<file path="config.mk">
export PLATFORM = asap7
export DESIGN_NAME = instr_encoder
export DESIGN_NICKNAME = d
export VERILOG_FILES = /design/src/rtl/instr_encoder.sv
export SDC_FILE = /design/constraint.sdc
export NUM_CORES = 1
export LEC_CHECK = 0
export ABC_AREA = 1
export BUFFER_PORTS_ARGS = -buffer_cell BUFx2_ASAP7_75t_R
export CORE_ASPECT_RATIO = 1.5
export CORE_MARGIN = 1
export CORE_UTILIZATION = 30
export CORNER = TC
export CTS_CLUSTER_DIAMETER = 20
export DETAILED_ROUTE_END_ITERATION = 10
export RECOVER_POWER = 25
export SLEW_MARGIN = 20
export SYNTH_ARGS = -nofsm -noshare
export SYNTH_HDL_FRONTEND = slang
export SYNTH_SLANG_ARGS = --single-unit
</file>
<file path="constraint.sdc">
# times in ps, capacitances in fF
create_clock -name Clk -period 282 [get_ports Clk]
set_input_delay 14.1 -clock Clk [delete_from_list [all_inputs] [get_ports Clk]]
set_output_delay 14.1 -clock Clk [all_outputs]
set_load 2 [all_outputs]
</file>
<file path="src/rtl/instr_encoder.sv">
// Packs symbolic instruction requests into 32-bit control-decoder words and
// queues them in a small FIFO with valid/ready handshakes on both sides.
module instr_encoder #(
  parameter int unsigned DEPTH      = 4,
  parameter logic [4:0]  SHAMT_FILL = 5'b01010
) (
  input  logic                     Clk,
  input  logic                     Reset_n,
  input  logic                     Flush,
  input  logic                     In_Valid,
  output logic                     In_Ready,
  input  logic [3:0]               Op,
  input  logic [4:0]               Rs,
  input  logic [4:0]               Rt,
  input  logic [4:0]               Rd,
  input  logic [15:0]              Imm,
  output logic [31:0]              Instruction,
  output logic                     Out_Valid,
  input  logic                     Out_Ready,
  output logic                     Err,
  output logic [$clog2(DEPTH):0]   Level
);

  localparam int unsigned PW = $clog2(DEPTH);
  localparam int unsigned LW = PW + 1;

  typedef enum logic [3:0] {
    OP_ADD   = 4'd0,
    OP_SUB   = 4'd1,
    OP_AND   = 4'd2,
    OP_OR    = 4'd3,
    OP_MUL   = 4'd4,
    OP_NOP   = 4'd5,
    OP_LOAD  = 4'd6,
    OP_STORE = 4'd7
  } op_e;

  localparam logic [5:0] RTYPE_OPC = 6'b000111;
  localparam logic [5:0] LOAD_OPC  = 6'b001000;
  localparam logic [5:0] STORE_OPC = 6'b001001;

  logic [31:0]   mem_q [DEPTH];
  logic [PW-1:0] wr_ptr_q, wr_ptr_d;
  logic [PW-1:0] rd_ptr_q, rd_ptr_d;
  logic [LW-1:0] count_q, count_d;
  logic          err_q, err_d;

  logic          legal;
  logic [31:0]   word_d;
  logic          full, empty, accept, push, pop;

  always_comb begin
    legal  = 1'b1;
    word_d = '0;
    unique case (Op)
      OP_ADD:   word_d = {RTYPE_OPC, Rs, Rt, Rd, SHAMT_FILL, 6'b100000};
      OP_SUB:   word_d = {RTYPE_OPC, Rs, Rt, Rd, SHAMT_FILL, 6'b100010};
      OP_AND:   word_d = {RTYPE_OPC, Rs, Rt, Rd, SHAMT_FILL, 6'b100100};
      OP_OR:    word_d = {RTYPE_OPC, Rs, Rt, Rd, SHAMT_FILL, 6'b100101};
      OP_MUL:   word_d = {RTYPE_OPC, Rs, Rt, Rd, SHAMT_FILL, 6'b110010};
      OP_NOP:   word_d = {RTYPE_OPC, 15'd0, SHAMT_FILL, 6'b111111};
      OP_LOAD:  word_d = {LOAD_OPC, Rs, Rt, Imm};
      OP_STORE: word_d = {STORE_OPC, Rs, Rt, Imm};
      default:  legal  = 1'b0;
    endcase
  end

  assign full      = (count_q == LW'(DEPTH));
  assign empty     = (count_q == '0);
  assign In_Ready  = !full;
  assign Out_Valid = !empty;
  assign Level     = count_q;
  assign Err       = err_q;
  assign Instruction = Out_Valid ? mem_q[rd_ptr_q] : 32'h0;

  // Flush overrides both sides; an illegal request still consumes the handshake.
  assign accept = In_Valid && In_Ready && !Flush;
  assign push   = accept && legal;
  assign pop    = Out_Valid && Out_Ready && !Flush;

  always_comb begin
    wr_ptr_d = wr_ptr_q;
    rd_ptr_d = rd_ptr_q;
    count_d  = count_q;
    err_d    = accept && !legal;
    if (Flush) begin
      wr_ptr_d = '0;
      rd_ptr_d = '0;
      count_d  = '0;
    end else begin
      if (push) wr_ptr_d = wr_ptr_q + PW'(1);
      if (pop)  rd_ptr_d = rd_ptr_q + PW'(1);
      unique case ({push, pop})
        2'b10:   count_d = count_q + LW'(1);
        2'b01:   count_d = count_q - LW'(1);
        default: count_d = count_q;
      endcase
    end
  end

  always_ff @(posedge Clk or negedge Reset_n) begin
    if (!Reset_n) begin
      wr_ptr_q <= '0;
      rd_ptr_q <= '0;
      count_q  <= '0;
      err_q    <= 1'b0;
    end else begin
      wr_ptr_q <= wr_ptr_d;
      rd_ptr_q <= rd_ptr_d;
      count_q  <= count_d;
      err_q    <= err_d;
    end
  end

  always_ff @(posedge Clk) begin
    if (push) mem_q[wr_ptr_q] <= word_d;
  end

endmodule

</file>
Word-level counts from Yosys, hierarchy flattened
Memory sizes are Yosys's and may differ from the RTL's.
Index checks and enable logic that the tools add are counted.
{"block": "classes", "n_addsub": 4, "n_eq_ne": 10, "mux": 11, "n_reduce_logical": 16}
{"cell": "30-bit one-hot mux with 8 select lines", "n": 1}
{"cell": "32-bit two-way mux", "n": 1}
{"cell": "4-bit by 3-bit == test with 1-bit output (second input constant)", "n": 4}
{"cell": "4-bit by 2-bit == test with 1-bit output (second input constant)", "n": 2}
{"cell": "2-bit two-way mux", "n": 4}
{"cell": "8-bit OR reduction", "n": 1}
{"cell": "1-bit logical AND", "n": 6}
{"cell": "3-bit one-hot mux with 2 select lines", "n": 1}
{"cell": "2-bit by 1-bit adder with 2-bit output (second input constant)", "n": 2}
{"cell": "4-bit by 1-bit == test with 1-bit output (second input constant)", "n": 1}
{"cell": "1-bit zero test", "n": 4}
{"cell": "4-bit zero test", "n": 1}
{"cell": "2-bit nonzero test", "n": 2}
{"cell": "3-bit by 1-bit adder with 3-bit output (second input constant)", "n": 1}
{"cell": "3-bit == test (second input constant)", "n": 1}
{"cell": "3-bit zero test", "n": 1}
{"cell": "1-bit two-way mux", "n": 3}
{"cell": "3-bit two-way mux", "n": 1}
{"cell": "3-bit nonzero test", "n": 1}
{"cell": "3-bit by 1-bit subtractor with 3-bit output (second input constant)", "n": 1}
{"cell": "2-bit by 1-bit == test with 1-bit output (second input constant)", "n": 1}
{"cell": "2-bit == test (second input constant)", "n": 1}
{"block": "totals", "ff_bits": 8, "ram_bits": 120, "output_inout_bits": 38, "n_memories": 1}
{"name": "mem_q", "depth": 4, "width": 30, "rd": 1, "rd_ports_with_merged_regs": 0, "write_ports": 1, "line_no": "42", "rtl": "logic [31:0] mem_q [DEPTH];"}

Logic depth before layout (Yosys ltp)
Gate-level depths: netlist of the first run.
{"block": "logic_depth", "ltp_word": 8, "depth_mapped": 9, "mapped_depth_nobuf": 8}

Worst setup path after synthesis of the first run
OpenSTA, ideal clock, no wires.
{"block": "synth_path", "kind": "register to register", "start": "reg count_q[0], in the netlist Level[0]", "end": "mem mem_q[1][0] (netlist bit)", "setup_time_ps": 20.0, "t_arrival_ps": 260.0, "setup_slack_ps": 2.0, "path_stages_with_launch": 8, "synth_period_minus_slack_ps": 280.0, "cell_sequence": "DFFASRHQNx1 > NAND2x2 > OAI21x1 > NOR2x2 > AND3x4 > BUFx6f > BUFx3 > AO21x1"}
{"block": "synth_between", "elab_chain_cells": 7}
{"element": "start, declared", "line_no": "45", "rtl": "logic [LW-1:0] count_q, count_d;"}
{"element": "start signal, assigned", "line_no": "110", "rtl": "count_q <= count_d;"}
{"element": "3-bit == test", "line_no": "68", "rtl": "assign full = (count_q == LW'(DEPTH));"}
{"element": "1-bit zero test", "line_no": "70", "rtl": "assign In_Ready = !full;"}
{"element": "1-bit logical AND (2 in series)", "line_no": "77", "rtl": "assign accept = In_Valid && In_Ready && !Flush;"}
{"element": "1-bit logical AND", "line_no": "78", "rtl": "assign push = accept && legal;"}
{"element": "1-bit two-way mux", "line_no": "116", "rtl": "if (push) mem_q[wr_ptr_q] <= word_d;"}
{"element": "1-bit two-way mux (implied by the code)", "line_no": "116"}
{"element": "end, declared", "line_no": "42"}
No other way between the ends.

Final worst setup path of the first run
{"block": "layout_path", "start": "reg count_q[1], in the netlist Level[1]", "end": "out Instruction[10]"}
{"block": "layout_between", "elab_chain_cells": 2}
{"element": "3-bit zero test", "line_no": "69", "rtl": "assign empty = (count_q == '0);"}
{"element": "32-bit two-way mux", "line_no": "74", "rtl": "assign Instruction = Out_Valid ? mem_q[rd_ptr_q] : 32'h0;"}
{"element": "end, declared", "line_no": "17", "rtl": "output logic [31:0] Instruction,"}
No other way between the ends.

==> results of run 1 <==
## path summary, 6_finish.rpt
kind / to / cells after the start / from
worst max-delay path: Instruction[10] / 6 / Level[1]
worst min-delay path: mem_q[1][2] / 4 / Imm[2]
worst max register to register: mem_q[2][19] / 8 / Level[1]
worst min register to register: mem_q[0][28] / 1 / mem_q[0][28]
max in group asynchronous: wr_ptr_q[0] / 8 / Reset_n
min in group asynchronous: wr_ptr_q[1] / 7 / Reset_n
## state kept, by name (all words and copies together), names as in the netlist
name / count
mem_q: 116
Level: 3
rd_ptr_q: 2
wr_ptr_q: 2
Err: 1
## cell type report
cell class	count	share of cell area
clock buffer	26	0.0495
clock inverter	6	0.00869
inverter	23	0.00881
multi-input combinational	457	0.381
sequential	124	0.314
tap	152	0.0377
tie	10	0.00372
timing repair buffer	232	0.196
## cell usage in the layout (no fill, tap or decap), types with 9 or more instances in the layout
master    synthesis  final
NOR2x2            1     26
OAI21x1          10     10
BUFx3            13     50
BUFx10            0     18
BUFx6f            1     31
BUFx12f           6     14
BUFx2            32    131
NOR2x1          118     94
AOI21x1          30     30
AO21x1          230    230
INVx1            22     21
OA21x2           10     10
DFFHQNx1        116    116
AND3x1           18     18
AND3x4            4      9
## routing by layer
metal | part of all wire | wire, um | GRT usage | vias to the layer above
M1 | - | - | - | 2645
M3 | 0.53 | 1190 | 0.155 | 346
M5 | 0.023 | 51 | 0.0190 | 0
M4 | 0.076 | 170 | 0.0192 | 51
M7 | 0 | 0 | 0 | -
M2 | 0.37 | 819 | 0.150 | 3631
M6 | 0 | 0 | 0 | 0
## where the power goes
part / internal (uW) / switching, uW / total [uW] / leakage (uW)
registers: 708 / 85.9 / 794 / 0.0269
logic: 406 / 334 / 740 / 0.0806
clock network: 447 / 236 / 683 / 0.00958
total: 1560 / 656 / 2220 / 0.117
## timing repair
| item | CTS | global route |
|---|---|---|
| setup endpoints to repair | 31 | 121 |
| gates resized for setup | 46 | 93 |
| gates cloned | 8 | 17 |
| hold endpoints to repair | 124 | 0 |
| pin swaps | 4 | 8 |
| setup buffers | 8 | 21 |
| hold buffers | 80 | 0 |
## worst max-delay path: stages, from the launching register on
cell         delay, ps
DFFASRHQNx1         69
NAND2x2             22
BUFx6f              20
NOR2x2              23
BUFx6f              33
AOI21x1             19
BUFx3               23
## through the flow
stage,cell area [um^2],total power (uW),cells,hold WS [ps]
6_report,117,2220,1030,1.83
5_1_grt,117,2280,1030,0.147
3_3_place_gp,93.8,1400,865,14.8
3_5_place_dp,93.8,1400,865,15.4
2_1_floorplan,85.5,1270,659,-7.06
4_1_cts,109,2180,993,1.72
## cell families after synthesis
family                    Yosys count  share of synthesized area
xor gates and xnor gates            1                    0.00188
other                               2                    0.00103
DFF                               124                      0.433
buffers and inverters              75                     0.0730
AOI/OAI and AO/OA                 289                      0.317
and+or+nand+nor                   160                      0.174
==> metrics, run 1 <==
CP required about 270 ps; GRT Overall Usage 0.0710; pwr dens 18900 nW/um^2; NumNets Final roughly 910; Num CTS Buffers 17; number of global-route vias before repair around 5900; pins over their slew limit 0; largest area contributor in the netlist DFFHQNx1; r2r setup slk -4 ps; clock sinks between 100 and 150; most instantiated cells after synthesis AO21x1 (230), NOR2x1 (118), DFFHQNx1 (116); Slew headroom 0.716; top post-synthesis cells by area DFFHQNx1 (40%), AO21x1 (24%), NOR2x1 (12%), AOI21x1 (4.1%), DFFASRHQNx1 (3.6%); count of cell types in the netlist 27; failing checks negative setup slack; clock buffer depth 2; Layout area overhead 38.0%; nature of the critical path endpoint primary output; Congestion Overflow GR 0; Finished Core Util 0.417; Die W 15.8 um; Die Y ~23 um; CTS tree built; Post-Syn Area ~85 um^2; #FFs+latches synth about 120; initial core utilization 0.302; Via density between 6 and 7; CP arrival between 200 and 300 ps; DR iter-0 viols approximately 150; P_leak 0.117 uW; setup violators final 65; status complete, but fails checks; share of post-route cells with drive strength above 1 0.366; Mapped Avg Cell Area around 0.13 um^2; routed len/inst around 2.2 um; largest net degree at the start of global routing 31; synth warn 1; RSZ-0062 raised after global routing yes; post-detailed-route count of antenna-violating nets 0; final period utilization 1.11; worst skew pair latency roughly 86 ps; share of the synthesized area in the top cell type 0.397; Root Driver BUFx4; Antenna diodes 0; post-route setup slack -30.8 ps; max_cap viols 0; ys flop type DFFHQNx1; Post-Syn Instances ~650; IO buf count 75; Clock Skew 7.25 ps; register area around 37 um^2; Clk pin slew, worst setup/hold paths approximately 16 ps; most common cell in the netlist AO21x1; Worst-Margin Slew ~91 ps; H-tree Lvls 4; f_max 3200 MHz; final WL approximately 2200 um; Via Count 6673; Hold Violations, Final 0; Crit Path Max Fanout 6; Worst VDD drop 6.43 mV; # DRC 0; RePlAce Congestion between 0.5 and 0.6; fillers ~1400; drt pass-1 iters 3; CP startpoint kind flop; pre-CTS setup slack between 15 and 20 ps; Post-synth ARST share 0.0645; # rows 76; crit path kind flop to primary output; top-level port count between 70 and 80; first-pass GRT wire length about 3100 um; sequential-to-total area share from yosys stat 0.433; Setup Total Neg Slack -926 ps; multi-input logic area between 40 and 50 um^2; die area approximately 360 um^2; DP HPWL ~1300 um; Core Region approximately 280 um^2; worst min path class input pin to flop; min cycle time layout 313 ps
No activity file was read; power rests on OpenSTA's default activity.
==> run 2, diff against run 1 <==
--- a/config.mk
+++ b/config.mk
@@ -11,8 +11,9 @@
 export CORE_MARGIN = 1
 export CORE_UTILIZATION = 30
 export CORNER = TC
-export CTS_CLUSTER_DIAMETER = 20
+export CTS_CLUSTER_DIAMETER = 25
 export DETAILED_ROUTE_END_ITERATION = 10
+export PLACE_DENSITY_LB_ADDON = 0.1
 export RECOVER_POWER = 25
 export SLEW_MARGIN = 20
 export SYNTH_ARGS = -nofsm -noshare
==> run 2 against run 1 <==
The run still ends with negative setup slack unresolved. Clock power is 3% lower. Via count is 3.1% lower. Critical path depth stayed put. Setup slack better by 2.4 ps. Largest power group unchanged.
==> metrics, run 2 (synthesized netlist as in run 1, its figures left out) <==
most frequent cells in the layout AO21x1 (230), BUFx2 (135), NOR2x1 (117) (was AO21x1 (230), BUFx2 (131), DFFHQNx1 (116)); CP required 268 ps (about the same); # rows 76 (unchanged); CTS tree built (unchanged); number of global-route vias before repair 6154 (was 5920); multi-input logic area 42.7 um^2 (was 44.8 um^2); worst r2r path cells 8 (unchanged); Num CTS Buffers 17 (unchanged); status complete, but fails checks (unchanged); M3 GRT Util 0.161 (was 0.155); Die Y 22.6 um (unchanged); gr busiest metal M3 (unchanged); Biggest register mem_q (unchanged); worst r2r dst mem_q[2][29] (was mem_q[2][19]); die area 356 um^2 (unchanged); CP cell instances BUFx6f -> BUFx12f -> AO21x1 -> AO21x1 -> AOI21x1 -> BUFx3 (was NAND2x2 -> BUFx6f -> NOR2x2 -> BUFx6f -> AOI21x1 -> BUFx3); first-pass GRT wire length 3240 um (was 3130 um); setup violators final 33 (was 65); Layout area overhead 30.7% (was 38.0%); GRT Overall Usage 0.0737 (was 0.0710); Slew headroom 0.712 (was 0.716); Placement Cell Area 93.5 um^2 (was 93.8 um^2); M2 Use GR 0.155 (was 0.150); Die W 15.8 um (unchanged); hold endpoint mem_q[1][2] (unchanged); Hold Violations, Final 0 (unchanged); RePlAce Congestion 0.527 (was 0.533); P_leak 0.106 uW (was 0.117 uW); IO buf count 75 (unchanged); Congestion Overflow GR 0 (unchanged); Via Count 6463 (was 6673); Clock Skew 4.55 ps (was 7.25 ps); Logic pwr share 0.328 (was 0.334); Largest register FFs 116 (unchanged); clock buffer depth 2 (unchanged); RSZ-0062 raised after global routing yes (unchanged); Seq pwr share 0.364 (was 0.358); clock power share 0.308 (about the same); drt pass-1 iters 2 (was 3); failing checks negative setup slack (unchanged); CP max stage delay 60 ps (was 69 ps); GR Util M4 0.0211 (was 0.0192); H-tree Lvls 4 (unchanged); initial core utilization 0.302 (unchanged); Core Region 281 um^2 (unchanged); Finished Core Util 0.395 (was 0.417); DR iter-0 viols 111 (was 148); CP startpoint kind flop (unchanged); final WL 2230 um (about the same); Worst-Margin Slew 92.0 ps (was 90.7 ps); min cycle time layout 310 ps (was 313 ps); Worst VDD drop 4.58 mV (was 6.43 mV); Antenna diodes 0 (unchanged); CP arrival 296 ps (was 299 ps); post-route cell area 111 um^2 (was 117 um^2); r2r startpoint Level[1] (unchanged); Layout Cells excl Fill 1009 (was 1030); final period utilization 1.10 (was 1.11); NumNets Final 884 (was 905); register area 36.9 um^2 (unchanged); pre-CTS setup slack 18.2 ps (was 20.0 ps); # DRC 0 (unchanged); hold depth 4 (unchanged); pins over their slew limit 0 (unchanged); CP max stage cell DFFASRHQNx1 (unchanged); Root Driver BUFx4 (unchanged); worst skew pair latency 84 ps (was 86 ps); share of post-route cells with drive strength above 1 0.323 (was 0.366); max_cap viols 0 (unchanged); post-detailed-route count of antenna-violating nets 0 (unchanged); crit path kind flop to primary output (unchanged); min-delay src Imm[2] (unchanged); f_max 3220 MHz (was 3200 MHz); Critical path origin rd_ptr_q[0] (was Level[1]); switching pwr 633 uW (was 656 uW); top-level port count 78 (unchanged); worst min path class input pin to flop (unchanged); largest net degree at the start of global routing 31 (unchanged); fillers 1392 (was 1354); DP Cell Count 863 (was 865); nature of the critical path endpoint primary output (unchanged); Clk pin slew, worst setup/hold paths 14 ps (was 16 ps); pwr dens 19400 nW/um^2 (was 18900 nW/um^2); Pint 1520 uW (was 1560 uW); commonest non-fill, non-tap cell in the layout AO21x1 (unchanged); r2r setup slk -13 ps (was -4 ps); most frequent CP cell AO21x1 (was BUFx6f); Min Hold Slack 4.28 ps (was 1.83 ps); post-route setup slack -28.4 ps (was -30.8 ps); Via density 6.41 (was 6.48); DP HPWL 1360 um (was 1250 um); clock sinks 124 (unchanged); Crit Path Max Fanout 27 (was 6); routed len/inst 2.21 um (was 2.17 um); Sw Ratio 0.294 (was 0.296)
run 2: changes by cell type in the layout (fill, tap and decap cells not counted), moves of 3 or more:
cell	change
BUFx2	+4
BUFx3	-3
NOR2x1	+23
AND3x4	-4
BUFx12f	-6
BUFx6f	-11
NOR2x2	-23
run 2: what timing repair did:
| item | in CTS | in global routing |
|---|---|---|
| endpoints found under the hold margin | 124 | 0 |
| setup endpoints to repair | 31 | 120 |
| pin swaps | 4 | 6 |
| gates cloned | 5 | 8 |
| gates resized for setup | 52 | 21 |
| setup buffers | 3 | 19 |
| hold buffers | 79 | 0 |
run 2: worst max path at each step:
stage	to	slack (ps)	depth (start not counted)
global placement	mem_q[0][17]	21	6
finish	Instruction[27]	-28	6
floorplan	mem_q[1][0]	2	7
detailed placement	mem_q[0][17]	18	6
global route	Instruction[27]	-42	6
CTS	Instruction[27]	-35	6
run 2: per-stage QoR:
stage               total power [uW]  setup TNS (ps)
floorplan                       1270               0
global placement                1410               0
detailed placement              1410               0
CTS                             2160            -908
global route                    2230           -1360
finish                          2160            -730
run 2: worst max-delay path, delay by kind of cell, from the launching register on:
kind / cells / cell delay [ps]
compound gates: 3 / 68
flops: 1 / 60
buf+inv: 3 / 75
run 2: metal layers:
layer	vias up	wire, um
M7	-	0
M5	0	46
M2	3585	880
M4	50	124
M6	0	0
M1	2597	-
M3	231	1180
run 2: area by class of cell:
class	instances	share of cell area
flip-flops and latches	124	0.331
well taps	152	0.0398
tie cells	10	0.00393
multi-input cells	454	0.384
inverters	23	0.00996
clock inverters	4	0.00288
repair buffers	214	0.175
clock buffers	28	0.0532
run 2: power by group through the flow:
stage / sequential [uW] / combinational [uW] / clock [uW]
2_1_floorplan: 795 / 476 / 0
3_3_place_gp: 801 / 610 / 0
3_5_place_dp: 801 / 611 / 0
4_1_cts: 785 / 704 / 672
5_1_grt: 791 / 744 / 692
6_report: 785 / 706 / 665
==> run 3, diff against run 2 <==
--- a/config.mk
+++ b/config.mk
@@ -9,7 +9,7 @@
 export BUFFER_PORTS_ARGS = -buffer_cell BUFx2_ASAP7_75t_R
 export CORE_ASPECT_RATIO = 1.5
 export CORE_MARGIN = 1
-export CORE_UTILIZATION = 30
+export CORE_UTILIZATION = 50
 export CORNER = TC
 export CTS_CLUSTER_DIAMETER = 25
 export DETAILED_ROUTE_END_ITERATION = 10
==> constraint.sdc (replaced) <==
# times in ps, capacitances in fF
create_clock -name Clk -period 350 [get_ports Clk]
set_input_delay 17.5 -clock Clk [delete_from_list [all_inputs] [get_ports Clk]]
set_output_delay 17.5 -clock Clk [all_outputs]
set_load 2 [all_outputs]
==> run 3 against run 2 <==
The flow finishes with violations (negative hold slack). Clock skew rose by 1.6 ps. Critical path depth down 1. Design area is 7.4% lower. Critical path type unchanged. Critical endpoint is now Instruction[21].
==> metrics, run 3 (synthesized netlist as in run 1, its figures left out) <==
status complete, but fails checks (unchanged); failing checks negative hold slack (was negative setup slack); min cycle time layout between 300 and 400 ps; Sw Ratio 0.307 (was 0.294); Logic pwr share 0.309 (was 0.328); Num CTS Buffers 17 (unchanged); Setup Total Neg Slack 0 ps (was -730 ps); die area 227 um^2 (was 356 um^2); Hold Violations, Final 1 (was 0); largest net degree at the start of global routing 61 (was 31); clock sinks 124 (unchanged); # DRC 0 (unchanged); Largest delay share family, worst path flip-flops (was buffers and inverters); r2r setup slk 22 ps (was -13 ps); top-level port count 78 (unchanged); register area 36.9 um^2 (unchanged); Antenna diodes 0 (unchanged); pins over their slew limit 0 (unchanged); worst r2r path cells 8 (unchanged); commonest non-fill, non-tap cell in the layout AO21x1 (unchanged); Min Hold Slack -0.0127 ps (was 4.28 ps); Largest register FFs 116 (unchanged); CP startpoint kind flop (unchanged); Placement Cell Area 91.4 um^2 (was 93.5 um^2); crit path kind flop to primary output (unchanged); Clk pin slew, worst setup/hold paths 16 ps (was 14 ps); final WL 1770 um (was 2230 um); Critical path origin Level[1] (was rd_ptr_q[0]); Via Count 6216 (was 6463); nature of the critical path endpoint primary output (unchanged); P_leak 0.0903 uW (was 0.106 uW); Layout area overhead 21.0% (was 30.7%); CP required 333 ps (was 268 ps); post-route setup slack 14.7 ps (was -28.4 ps); clock buffer depth 2 (unchanged); CTS tree built (unchanged); post-detailed-route count of antenna-violating nets 0 (unchanged); pre-CTS setup slack 37.8 ps (was 18.2 ps); pwr dens 15500 nW/um^2 (was 19400 nW/um^2); DR iter-0 viols 121 (was 111); post-route cell area 103 um^2 (was 111 um^2); NumNets Final 840 (was 884); most frequent cells in the layout AO21x1 (230), BUFx2 (153), NOR2x1 (118) (was AO21x1 (230), BUFx2 (135), NOR2x1 (117)); WP buf/inv 2 (was 3); RePlAce Congestion 0.536 (was 0.527); Biggest register mem_q (unchanged); Core Region 166 um^2 (was 281 um^2); Slew headroom 0.716 (was 0.712); r2r startpoint Level[1] (unchanged); CP cell instances NAND2x2 -> NOR2x1 -> BUFx3 -> AOI21x1 -> BUFx2 (was BUFx6f -> BUFx12f -> AO21x1 -> AO21x1 -> AOI21x1 -> BUFx3); f_max approximately 3000 MHz; switching pwr 492 uW (was 633 uW); fillers 849 (was 1392); Die W 12.7 um (was 15.8 um); Crit Path Max Fanout 15 (was 27); CP Depth 5 (was 6); clock power share 0.295 (was 0.308); # rows 58 (was 76); routed len/inst 1.91 um (was 2.21 um); worst r2r dst mem_q[1][15] (was mem_q[2][29]); DP HPWL 1140 um (was 1360 um); GRT Overall Usage 0.0958 (was 0.0737); H-tree Lvls 4 (unchanged); max_cap viols 0 (unchanged); initial core utilization 0.513 (was 0.302); final period utilization 0.958; Worst VDD drop 5.36 mV (was 4.58 mV); Worst-Margin Slew 91.0 ps (was 92.0 ps); Congestion Overflow GR 0 (unchanged); Finished Core Util 0.621 (was 0.395); Via density 6.69 (was 6.41); number of global-route vias before repair 6132 (was 6154); CP max stage delay 80 ps (was 60 ps); CP max stage cell DFFASRHQNx1 (unchanged); multi-input logic area 41.9 um^2 (was 42.7 um^2); IO buf count 75 (unchanged); hold depth 4 (unchanged); share of post-route cells with drive strength above 1 0.283 (was 0.323); min-delay src Imm[5] (was Imm[2]); Die Y 18.0 um (was 22.6 um); hold endpoint mem_q[1][5] (was mem_q[1][2]); worst min path class input pin to flop (unchanged); CP arrival 318 ps (was 296 ps); setup violators final 0 (was 33); first-pass GRT wire length 2870 um (was 3240 um); RSZ-0062 raised after global routing no (was yes); Clock Skew 6.11 ps (was 4.55 ps); Pint 1110 uW (was 1520 uW); Root Driver BUFx4 (unchanged); Seq pwr share 0.396 (was 0.364); drt pass-1 iters 4 (was 2); worst skew pair latency 83 ps (was 84 ps)
## run 3: changes by cell type in the layout (fill, tap and decap cells not counted), moves of 4 or more
cell     previous run  this run
BUFx10             20        16
BUFx4f              8         3
BUFx6f             20        10
BUFx12f             8         0
BUFx2             135       153
BUFx3              47        11
## run 3: worst max-delay path by stage
stage / to / slack, ps
global route: Instruction[27] / 1
floorplan: mem_q[1][0] / 70
finish: Instruction[21] / 15
detailed placement: wr_ptr_q[1] / 38
CTS: Instruction[27] / 2
global placement: wr_ptr_q[1] / 42
## run 3: layout make-up
cell class | instances | share of cell area
Inverter | 23 | 0.0102
Clock buffer | 22 | 0.0442
Timing Repair Buffer | 174 | 0.132
Clock inverter | 10 | 0.0108
Multi-Input combinational cell | 450 | 0.407
Tie cell | 10 | 0.00425
Sequential cell | 124 | 0.358
Tap cell | 116 | 0.0329
## run 3: per-stage QoR
step / std cells / power, uW / hold slack [ps]
floorplan: 659 / 1020 / -3.66
global placement: 817 / 1110 / 18.8
detailed placement: 817 / 1120 / 19.0
CTS: 926 / 1600 / 0.0671
global route: 929 / 1650 / 0.323
finish: 929 / 1600 / -0.0127
## run 3: repair_timing
action                                  in CTS  in global routing
setup buffers                                1                  2
hold buffers                                76                  1
gates resized for setup                      0                  2
hold endpoints to repair                   124                  1
endpoints found under the setup margin       2                 18
## run 3: power by group through the flow
stage | logic, uW | registers (uW) | clock network (uW)
2_1_floorplan | 384 | 640 | 0
4_1_cts | 494 | 633 | 475
3_3_place_gp | 468 | 646 | 0
3_5_place_dp | 471 | 647 | 0
5_1_grt | 520 | 638 | 488
6_report | 495 | 633 | 471
## run 3: worst register-to-register path: stages, from the launching register on
cell and delay [ps]:
DFFASRHQNx1 80, NAND2x2 32, OAI21x1 21, NOR2x2 24, AND3x4 56, BUFx3 46, NOR2x1 18, AO21x1 24
BUFx2 19
## run 3: routing by layer
layer  GRT usage  wire length (um)  vias up
M1             -                 -     2502
M2         0.204               667     3377
M3         0.211               943      283
M4        0.0237               117       54
M5        0.0258                45        0
M6             0                 0        0
M7             0                 0        -
